==> config.mk <==
export PLATFORM = asap7
export DESIGN_NAME = seq_scan_ctrl
export DESIGN_NICKNAME = d
export VERILOG_FILES = /design/src/rtl/seq_scan_ctrl_pkg.sv /design/src/rtl/seq_pat_det.sv /design/src/rtl/seq_scan_ctrl.sv
export SDC_FILE = /design/constraint.sdc
export NUM_CORES = 1
export LEC_CHECK = 0
export CORE_AREA = 1.2 1.2 7.2 7.4
export CORNER = BC
export CTS_BUF_LIST = BUFx8_ASAP7_75t_R
export DETAILED_ROUTE_END_ITERATION = 8
export DIE_AREA = 0 0 8.4 8.6
export DONT_BUFFER_PORTS = 1
export MAX_ROUTING_LAYER = M5
export PLACE_DENSITY = 0.87
export SLEW_MARGIN = 20
export SYNTH_ARGS = -nofsm -noshare
export SYNTH_HDL_FRONTEND = slang
export SYNTH_SLANG_ARGS = --single-unit
==> constraint.sdc <==
# times in ps, capacitances in fF
create_clock -name clk -period 250 [get_ports clk]
set_input_delay 75 -clock clk [delete_from_list [all_inputs] [get_ports clk]]
set_output_delay 75 -clock clk [all_outputs]
set_load 2 [all_outputs]
==> src/rtl/seq_scan_ctrl_pkg.sv <==
// Shared definitions for the serial pattern-scan controller.
//   state_e : controller state encoding (IDLE / SHIFT / REPORT)
//   PAT_W   : width of the target pattern and detector window
package seq_scan_ctrl_pkg;

    localparam int PAT_W = 3;

    typedef enum logic [1:0] {
        IDLE   = 2'b00,
        SHIFT  = 2'b01,
        REPORT = 2'b10
    } state_e;

endpackage

==> src/rtl/seq_pat_det.sv <==
// Overlapping 3-bit pattern detector with a two-bit history.
// Ports:
//   clk     : clock, rising edge
//   rst     : synchronous active-low reset
//   bit_i   : bit presented this cycle
//   vld_i   : bit_i is valid; history steps when high
//   clr_i   : clear history (new non-chained word)
//   pat_i   : target pattern, oldest bit in the MSB
//   match_o : Mealy match for the current bit
module seq_pat_det
    import seq_scan_ctrl_pkg::*;
(
    input  logic             clk,
    input  logic             rst,
    input  logic             bit_i,
    input  logic             vld_i,
    input  logic             clr_i,
    input  logic [PAT_W-1:0] pat_i,
    output logic             match_o
);

    logic       h1_q, h0_q;
    logic [1:0] hcnt_q;

    always_ff @(posedge clk) begin
        if (!rst || clr_i) begin
            h1_q   <= 1'b0;
            h0_q   <= 1'b0;
            hcnt_q <= 2'd0;
        end else if (vld_i) begin
            // every presented bit enters the history, so matches overlap
            h1_q <= h0_q;
            h0_q <= bit_i;
            if (hcnt_q != 2'd2) hcnt_q <= hcnt_q + 2'd1;
        end
    end

    assign match_o = vld_i & (hcnt_q == 2'd2) & ({h1_q, h0_q, bit_i} == pat_i);

endmodule

==> src/rtl/seq_scan_ctrl.sv <==
// Serial scan controller: accepts a W-bit word over a valid/ready
// handshake, presents it MSB first to the pattern detector, and reports
// the number of matches found in the word.
// Ports:
//   clk, rst  : clock and synchronous active-low reset
//   cfg_pat   : target pattern (latched at accept)
//   cfg_chain : 1 = detector history carries across words (latched at accept)
//   in_valid, in_data, in_ready : word handshake
//   ser_bit, ser_vld : bit stream into the detector
//   match     : detector match for the current bit
//   done      : one-cycle pulse, cnt_out is updated at its end
//   cnt_out   : match count of the last completed word
module seq_scan_ctrl
    import seq_scan_ctrl_pkg::*;
#(
    parameter int W  = 8,
    parameter int CW = $clog2(W + 1)
) (
    input  logic             clk,
    input  logic             rst,
    input  logic [PAT_W-1:0] cfg_pat,
    input  logic             cfg_chain,
    input  logic             in_valid,
    input  logic [W-1:0]     in_data,
    output logic             in_ready,
    output logic             ser_bit,
    output logic             ser_vld,
    output logic             match,
    output logic             done,
    output logic [CW-1:0]    cnt_out
);

    localparam int IW = (W > 1) ? $clog2(W) : 1;

    // state | meaning
    // IDLE   | ready for a word; accept latches word and configuration
    // SHIFT  | one bit per cycle into the detector, MSB first
    // REPORT | done pulse; match count moves to cnt_out

    state_e           state_q, state_d;
    logic [W-1:0]     word_q, word_d;
    logic [IW-1:0]    idx_q, idx_d;
    logic [CW-1:0]    cnt_q, cnt_d;
    logic [CW-1:0]    cnt_out_q, cnt_out_d;
    logic [PAT_W-1:0] pat_q, pat_d;
    logic             det_clr;

    always_ff @(posedge clk) begin
        if (!rst) begin
            state_q   <= IDLE;
            word_q    <= '0;
            idx_q     <= '0;
            cnt_q     <= '0;
            cnt_out_q <= '0;
            pat_q     <= '0;
        end else begin
            state_q   <= state_d;
            word_q    <= word_d;
            idx_q     <= idx_d;
            cnt_q     <= cnt_d;
            cnt_out_q <= cnt_out_d;
            pat_q     <= pat_d;
        end
    end

    // kept outside the FSM block so the detector's match does not feed back
    // into the process that drives its inputs
    assign ser_vld = (state_q == SHIFT);
    assign ser_bit = ser_vld & word_q[idx_q];

    always_comb begin
        state_d   = state_q;
        word_d    = word_q;
        idx_d     = idx_q;
        cnt_d     = cnt_q;
        cnt_out_d = cnt_out_q;
        pat_d     = pat_q;
        in_ready  = 1'b0;
        done      = 1'b0;
        det_clr   = 1'b0;
        case (state_q)
            IDLE: begin
                in_ready = 1'b1;
                if (in_valid) begin
                    word_d  = in_data;
                    pat_d   = cfg_pat;
                    det_clr = ~cfg_chain;
                    cnt_d   = '0;
                    idx_d   = IW'(W - 1);
                    state_d = SHIFT;
                end
            end
            SHIFT: begin
                if (match) cnt_d = cnt_q + CW'(1);
                idx_d = idx_q - IW'(1);
                if (idx_q == '0) state_d = REPORT;
            end
            REPORT: begin
                done      = 1'b1;
                cnt_out_d = cnt_q;
                state_d   = IDLE;
            end
            default: state_d = IDLE;
        endcase
    end

    assign cnt_out = cnt_out_q;

    seq_pat_det u_det (
        .clk     (clk),
        .rst     (rst),
        .bit_i   (ser_bit),
        .vld_i   (ser_vld),
        .clr_i   (det_clr),
        .pat_i   (pat_q),
        .match_o (match)
    );

endmodule
==> results of run 1 <==
## cells by family after synthesis
kind of cell / Yosys count
xor gates and xnor gates: 2
AOI/OAI and AO/OA: 50
and+or+nand+nor: 47
DFF: 28
buffers and inverters: 33
## sequential cells by signal (all words and copies together), names as in the netlist
| name | count |
|---|---|
| cnt_q | 4 |
| word_q | 8 |
| pat_q | 3 |
| u_det.h0_q | 1 |
| cnt_out | 4 |
| state_q | 2 |
| idx_q | 3 |
| u_det.h1_q | 1 |
| u_det.hcnt_q | 2 |
## final cells by class
type / count / area (sq um)
Sequential cell: 28 / 8.18
Timing Repair Buffer: 11 / 1.01
Multi-Input combinational cell: 99 / 10.5
Tap cell: 44 / 1.28
Inverter: 23 / 1.09
Clock buffer: 3 / 0.525
Clock inverter: 1 / 0.0729
Fill cell: 194 / 12.6
## path summary, 6_finish.rpt
| path | from | to | slack [ps] |
|---|---|---|---|
| worst max-delay path | idx_q[0] | match | -21 |
| worst min-delay path | rst | idx_q[1] | 38 |
| worst max register to register | idx_q[0] | cnt_q[2] | 36 |
| worst min register to register | cnt_q[3] | cnt_q[3] | 49 |
## placed cells by master, fill, tap and decap left out, drive strengths merged
cell and count:
NAND2 16, AND2 5, AO21 10, DFFHQN 28
NAND3 3, BUF 14, AO221 2, AND3 9
INV 24, XNOR2 2, NOR2 2, OA31 1
AOI21 1, AND5 2, OA21 6, AND4 4
OR2 2, OAI21 3, OA211 23, AO32 4
OR3 4
## where the power goes
part	internal (mW)	switching [mW]
registers	0.187	0.0103
clock network	0.0569	0.0552
logic	0.0489	0.0456
total	0.292	0.111
## per-layer routing
layer  part of all wire [%]  vias up  wire length, um
M4                      9.9       11               36
M5                      4.4        0               16
M3                       49       77              179
M1                        -      572                -
M2                       36      735              130
M6                        0        0                0
M7                        0        -                0
## stage by stage
stage                     hold WS (ps)  instance area (sq um)  instances  util [%]  worst slack [ps]
after floorplan                   47.1                   20.8        160         -              19.6
after global placement            48.3                   21.5        199      60.9              10.7
after detailed placement          48.7                   21.5        199      60.9              6.19
after CTS                         37.2                   22.7        209      64.3             -19.4
after global routing              36.5                   22.7        209      64.3             -27.3
final                             38.4                   22.7        209      64.3             -21.3
## repair_timing
action	CTS	global route
endpoints found under the setup margin	2	2
setup buffers	6	0
pin swaps	2	0
resized for setup	1	0
==> summary.md, run 1 <==
| Metric | Value |
|---|---|
| Status | `finished with violations` |
| Failing checks | `setup timing` |
| Dominant synthesized flop cell | `DFFHQNx1` |
| Vias per cell | `between 6 and 7` |
| GR peak layer | `M3` |
| Synth top area share | `between 30 and 40%` |
| Setup TNS Final | `-32.3 ps` |
| Net count, final | `between 150 and 200` |
| Simple-Gate Fraction of Synth Area | `21.8%` |
| Die height | `8.60 um` |
| Fin. max-slew vios | `0` |
| Data required, critical path | `175 ps` |
| RSZ-0062 raised after global routing | `yes` |
| CTS tree | `built` |
| Total Power | `0.403 mW` |
| Die area | `72.2 sq um` |
| Worst skew pair latency | `36 ps` |
| Reg2Reg Depth | `8` |
| Clock Pin Slew Worst Setup and Hold Paths | `roughly 15 ps` |
| DRT antenna net count | `0` |
| CP Cell Sequence | `BUFx6f, NAND2x1, OA211x2, OR3x2, AND3x1, OA21x2` |
| Overflow after GRT | `0` |
| Area growth, synth to finish | `8.74%` |
| Setup crit start kind | `flop` |
| Slowest cell on the critical path | `DFFHQNx2` |
| Adder-cell share of the synthesized area | `0%` |
| Fmax | `~3.7 GHz` |
| Core ar. | `35.3 sq um` |
| TritonCTS buffer count | `3` |
| PortBufs | `0` |
| WHS Path Cells | `1` |
| Slowest stage delay, CP | `45 ps` |
| Mapped Nets | `175` |
| Drt wl/cell | `1.74 um` |
| Number of I/O pins | `24` |
| Synth top area cells | `DFFHQNx1 (39%), OA211x2 (13%), NAND2x1 (6.3%)` |
| Cell taking the most area after synthesis | `DFFHQNx1` |
| Global-route wire length before repair | `609 um` |
| Starting Density | `59.1%` |
| Post-Route Skew | `about 2.2 ps` |
| Max VDD drop | `0.00505 V` |
| Post-synthesis register bit count | `28` |
| Levels on crit path | `6` |
| Worst-margin pin slew | `45.3 ps` |
| Complex-gate fraction of the synthesized area | `27.1%` |
| Final-report hold violation count | `0` |
| Post-synth top cells | `DFFHQNx1 (28), OA211x2 (23), INVx1 (21)` |
| Mapped cell area | `20.8 sq um` |
| HPWL Detailed | `266 um` |
| Most frequent cell after synthesis | `DFFHQNx1` |
| Cell chosen for the clock root | `BUFx8` |
| Largest net degree at the start of global routing | `30` |
| Final setup fails | `2` |
| Max-cap violations | `0` |
| M2 global-route usage | `13.3%` |
| Delay-heaviest family, CP | `simple AND/OR/NAND/NOR gates` |
| DR vias | `1395` |
| Site Rows | `22` |
| Distinct cells, synth | `28` |
| Largest family of logic cells by synthesized area | `compound AO/OA/AOI/OAI gates` |
| Sequential area share after synthesis | `approximately two fifths` |
| Vias in the first global route | `1419` |
| Crit share post-route | `109%` |
| CP max FO | `5` |
| Clk sink count | `28` |
| Worst path bufs/invs | `1` |
| Hold bufs inserted after CTS | `0` |
| RePlAce Congestion | `roughly 0.52` |
| DRT Pass-1 Iters | `3` |
| WL final | `approximately 360 um` |
| Ys async rst share | `0%` |
| Xor/xnor cell area share of the yosys netlist | `1.54%` |
| Power Dens Cells | `about 18000 nW/um^2` |
| Signal arrival time at the worst endpoint | `196 ps` |
| Final min period | `271 ps` |
| Worst min path class | `input pin to flop` |
| M3 Usage GRT | `13.6%` |
| Grt M4 use | `under 10%` |
| Ant diodes | `0` |
| Critical path class | `flop to output port` |
| Critical Path End Type | `output port` |
| Post-Syn Area per Cell | `0.130 sq um` |
| Clk buf depth | `2` |
| Global-route usage over all layers | `8.77%` |
| Yosys Warn Count | `1` |
| Share of layout cells above drive strength 1 | `38.2%` |
| Iteration-0 DRC count of the detailed router | `15` |
| Leakage power | `14.3 nW` |
| Mapped Cells | `160` |
| Max_slew headroom | `85.8%` |
| PnR worst setup slack | `-21.3 ps` |
| Residual DRC | `0` |
| Die W | `8.40 um` |
| H-tree level count | `1` |
No activity file was read; power rests on OpenSTA's default activity.
==> run 2, diff against run 1 <==
Settings changed: CTS_CLUSTER_DIAMETER from default to 25, RECOVER_POWER from default to 50.
==> summary.md, run 2 (synthesized netlist as in run 1, its figures left out) <==
| Metric | Value |
|---|---|
| Status | `finished with violations` |
| Failing checks | `setup timing` |
| Die height | `8.60 um` |
| TritonCTS buffer count | `3` |
| Clock Pin Slew Worst Setup and Hold Paths | `15 ps` |
| Commonest non-fill, non-tap cells in the layout | `DFFHQNx1 (27), OA211x2 (23), INVx1 (21)` |
| PnR worst setup slack | `-21.3 ps` |
| Core ar. | `35.3 sq um` |
| Residual DRC | `0` |
| Max_slew headroom | `80.7%` |
| Cell chosen for the clock root | `BUFx8` |
| PortBufs | `0` |
| Worst min path class | `input pin to flop` |
| Slowest stage delay, CP | `45 ps` |
| Area of the multi-input gates | `10.5 sq um` |
| H-tree level count | `1` |
| CP Cell Sequence | `BUFx6f, NAND2x1, OA211x2, OR3x2, AND3x1, OA21x2` |
| Final min period | `271 ps` |
| Wl on M2 | `129 um` |
| Final setup fails | `2` |
| Routed wl M4 | `37 um` |
| Clk buf depth | `2` |
| Max-cap violations | `0` |
| Max VDD drop | `0.00504 V` |
| Power Dens Cells | `17800 nW/um^2` |
| Die area | `between 70 and 80 sq um` |
| Signal arrival time at the worst endpoint | `196 ps` |
| Reg2Reg Depth | `8` |
| Ant diodes | `0` |
| Fin. max-slew vios | `0` |
| Crit path from | `idx_q[0]` |
| Iteration-0 DRC count of the detailed router | `15` |
| Worst Hold End | `idx_q[1]` |
| Share of layout cells above drive strength 1 | `roughly two fifths` |
| Layout Utilization | `64.0%` |
| DRT Pass-1 Iters | `3` |
| # fillers | `199` |
| Reg area | `8.18 sq um` |
| Post-Route Skew | `2.19 ps` |
| Fmax | `3.69 GHz` |
| Largest reg by FF count | `word_q` |
| Leakage power | `14.2 nW` |
| Fin Hold WS | `38.4 ps` |
| DR vias | `1400` |
| Leading cell type in the layout, fill and taps excluded | `DFFHQNx1` |
| Die W | `8.40 um` |
| Clk sink count | `28` |
| WL final | `363 um` |
| Final-report hold violation count | `0` |
| Worst reg2reg path startpoint | `idx_q[0]` |
| DR WL M3 | `about 180 um` |
| Critical Path End Type | `output port` |
| Crit share post-route | `109%` |
| Overflow after GRT | `0` |
| Hold bufs inserted after CTS | `0` |
| Starting Density | `roughly three fifths` |
| Largest net degree at the start of global routing | `30` |
| RSZ-0062 raised after global routing | `yes` |
| Setup crit start kind | `flop` |
| R2R Path End | `cnt_q[2]` |
| Drt wl/cell | `1.74 um` |
| Data required, critical path | `175 ps` |
| Global-route usage over all layers | `8.77%` |
| R2R setup slack | `between 30 and 40 ps` |
| Net count, final | `181` |
| Vias per cell | `6.70` |
| Vias in the first global route | `1419` |
| Slowest cell on the critical path | `DFFHQNx2` |
| RePlAce Congestion | `between 0.5 and 0.6` |
| Site Rows | `22` |
| CP max FO | `5` |
| Worst-margin pin slew | `61.8 ps` |
| HPWL Detailed | `266 um` |
| Number of I/O pins | `24` |
| Worst skew pair latency | `~36 ps` |
| Hold Crit Start | `rst` |
| DRT antenna net count | `0` |
| Max reg flops | `8` |
| Area growth, synth to finish | `8.39%` |
| CTS tree | `built` |
| Critical path class | `flop to output port` |
| Worst slack at placement | `6.19 ps` |
| Global-route wire length before repair | `between 600 and 700 um` |
| WHS Path Cells | `1` |
==> run 2: cell count changes in the layout (fill, tap and decap cells not counted) <==
cell,before,now
BUFx2,1,6
BUFx3,9,4
==> run 2: power by group <==
part | leakage, nW | switching (mW) | internal, mW
clock network | 0.506 | 0.0552 | 0.0569
registers | 4.58 | 0.0102 | 0.187
logic | 9.09 | 0.0454 | 0.0478
total | 14.2 | 0.111 | 0.291
==> run 2: what timing repair did <==
action / CTS / global route
resized for setup: 1 / 0
setup endpoints to repair: 2 / 2
setup buffers: 6 / 0
pin swaps: 2 / 0
==> run 2: worst max-delay path: cells and delay by family, from the launching register on <==
kind                   cells  cell delay (ps)
AOI/OAI and AO/OA          2               48
buffers and inverters      1               16
DFF                        1               45
and+or+nand+nor            3               50
==> run 2: metrics by stage <==
| stage | cell area (sq um) | std cells | setup TNS, ps | power (mW) |
|---|---|---|---|---|
| 3_3_place_gp | 21.5 | 199 | 0 | 0.287 |
| 6_report | 22.6 | 209 | -32.3 | 0.402 |
| 4_1_cts | 22.7 | 209 | -28.5 | 0.404 |
| 5_1_grt | 22.6 | 209 | -43.2 | 0.414 |
| 3_5_place_dp | 21.5 | 199 | 0 | 0.289 |
| 2_1_floorplan | 20.8 | 160 | 0 | 0.289 |
==> run 2: worst max-delay path by stage <==
stage | endpoint | cells after the start
after CTS | match | 6
after global placement | match | 5
after detailed placement | match | 5
after floorplan | match | 7
final | match | 6
after global routing | match | 6
==> run 2: final cells by class <==
cell class                 count  area share (%)
multi-input combinational     99            46.5
inverter                      23            4.84
clock buffer                   3            2.32
clock inverter                 1           0.323
sequential                    28            36.2
tap                           44            5.68
timing repair buffer          11            4.13
==> run 2: per-layer routing <==
layer / up-vias / track usage (%) / share of wire [%]
M6: 0 / - / 0
M2: 736 / 13.3 / 36
M1: 572 / - / -
M5: 0 / 2.94 / 4.4
M3: 81 / 13.6 / 49
M4: 11 / 3.05 / 10
M7: - / - / 0
==> run 3, diff against run 2 <==
Settings changed: CORE_AREA 1.2 1.2 7.2 7.4 to 1.2 1.2 8.6 8.8, DIE_AREA 0 0 8.4 8.6 to 0 0 9.8 10, GPL_ROUTABILITY_DRIVEN from default to 0, PLACE_DENSITY 0.87 to 0.65.
==> summary.md, run 3 (synthesized netlist as in run 1, its figures left out) <==
| Metric | Value |
|---|---|
| Leakage power | `around 14 nW` |
| DRT antenna net count | `0` |
| Wl on M2 | `~140 um` |
| Worst-margin pin slew | `58.9 ps` |
| Vias per cell | `6.40` |
| Overflow after GRT | `0` |
| Critical Path End Type | `output port` |
| Ant diodes | `0` |
| Clk sink count | `28` |
| Inst Count DP | `209` |
| Worst skew pair latency | `37 ps` |
| Status | `finished with violations` |
| Reg area | `8.16 sq um` |
| Setup crit start kind | `flop` |
| Post-Route Skew | `2.44 ps` |
| Max-cap violations | `0` |
| Crit share post-route | `108%` |
| Share of layout cells above drive strength 1 | `38.6%` |
| Max reg flops | `8` |
| # fillers | `~280` |
| Site Rows | `27` |
| Largest net degree at the start of global routing | `30` |
| Vias in the first global route | `1351` |
| CP max FO | `7` |
| WL final | `389 um` |
| Cell chosen for the clock root | `BUFx8` |
| Routed wl M4 | `47 um` |
| Area of the multi-input gates | `10.6 sq um` |
| Final min period | `270 ps` |
| Leading cell type in the layout, fill and taps excluded | `DFFHQNx1` |
| Failing checks | `setup timing` |
| Global-route usage over all layers | `between 6 and 7%` |
| Power Dens Cells | `17600 nW/um^2` |
| Die area | `around 100 sq um` |
| Worst min path class | `input pin to flop` |
| Critical path class | `flop to output port` |
| Residual DRC | `0` |
| Data required, critical path | `175 ps` |
| Area growth, synth to finish | `10.8%` |
| Fin. max-slew vios | `0` |
| TritonCTS buffer count | `3` |
| H-tree level count | `1` |
| Max VDD drop | `0.00365 V` |
| Commonest non-fill, non-tap cells in the layout | `DFFHQNx1 (28), OA211x2 (23), INVx1 (21)` |
| Die W | `9.80 um` |
| Net count, final | `182` |
| Max_slew headroom | `roughly 82%` |
| DRT Pass-1 Iters | `4` |
| Die height | `10 um` |
| Final setup fails | `2` |
| PnR worst setup slack | `-19.5 ps` |
| Worst slack at placement | `14.5 ps` |
| Signal arrival time at the worst endpoint | `195 ps` |
| DR vias | `roughly 1400` |
| RSZ-0062 raised after global routing | `yes` |
| Clock Pin Slew Worst Setup and Hold Paths | `16 ps` |
| CP Cell Sequence | `BUFx6f, NAND2x1, OA211x2, OR3x2, AND3x1, OA21x2` |
| Final-report hold violation count | `0` |
| Slowest cell on the critical path | `DFFHQNx1` |
| Core ar. | `53.5 sq um` |
| PortBufs | `0` |
| Iteration-0 DRC count of the detailed router | `58` |
| Fmax | `3.71 GHz` |
| Largest reg by FF count | `word_q` |
| Drt wl/cell | `between 1.5 and 2 um` |
| Starting Density | `38.9%` |
| Non-Filler Instances | `220` |
| DR WL M3 | `between 150 and 200 um` |
| CTS tree | `built` |
| Global-route wire length before repair | `629 um` |
| Number of I/O pins | `24` |
| HPWL Detailed | `286 um` |
| Slowest stage delay, CP | `42 ps` |
| Clk buf depth | `2` |
==> run 3: changes by cell type in the layout (fill, tap and decap cells not counted), sizes merged <==
cell / change
BUF: +1
==> run 3: path summary, 6_finish.rpt <==
check / start / to / slack, ps / cells after the start
worst max register to register: idx_q[0] / cnt_q[2] / 13 / 10
worst min-delay path: rst / cnt_q[0] / 40 / 1
worst max-delay path: idx_q[0] / match / -20 / 6
worst min register to register: cnt_q[3] / cnt_q[3] / 50 / 2
==> run 3: what timing repair did <==
action | CTS | global route
gates cloned | 1 | 0
endpoints found under the setup margin | 2 | 2
hold buffers | 0 | 0
resized for setup | 2 | 0
pin swaps | 3 | 1
setup buffers | 5 | 1
==> run 3: routing by layer <==
metal	vias to the layer above	share of wire (%)	global-route usage [%]
M2	751	37	10.0
M1	574	-	-
M5	0	2.3	1.47
M3	74	49	9.86
M6	0	0	-
M4	9	12	3.06
M7	-	0	-
==> run 3: report_power, final <==
group	internal, mW	switching [mW]	total, mW	leakage, nW
registers	0.186	0.0104	0.197	4.54
clock network	0.0569	0.0550	0.112	0.506
logic	0.0502	0.0470	0.0972	9.39
==> run 3: layout make-up <==
type / count / share of cell area [%]
Clock inverter: 1 / 0.316
Inverter: 23 / 4.73
Clock buffer: 3 / 2.27
Multi-Input combinational cell: 99 / 46.0
Tap cell: 54 / 6.82
Timing Repair Buffer: 12 / 4.48
Sequential cell: 28 / 35.4
==> run 3: per-stage QoR <==
stage	setup TNS, ps	area [sq um]	hold WS [ps]	util, %	power, mW
6_report	-33.1	23.1	40.1	43.1	0.406
5_1_grt	-44.0	23.1	39.6	43.1	0.417
4_1_cts	-33.2	23.1	38.9	43.1	0.408
3_5_place_dp	0	21.8	49.7	40.8	0.290
3_3_place_gp	0	21.8	48.3	40.8	0.288
2_1_floorplan	0	20.8	47.1	-	0.289
==> run 3: worst max-delay path, delay by kind of cell, from the launching register on <==
kind	cells	cell delay [ps]
DFF	1	42
buffers and inverters	1	18
AOI/OAI and AO/OA	2	46
and+or+nand+nor	3	50
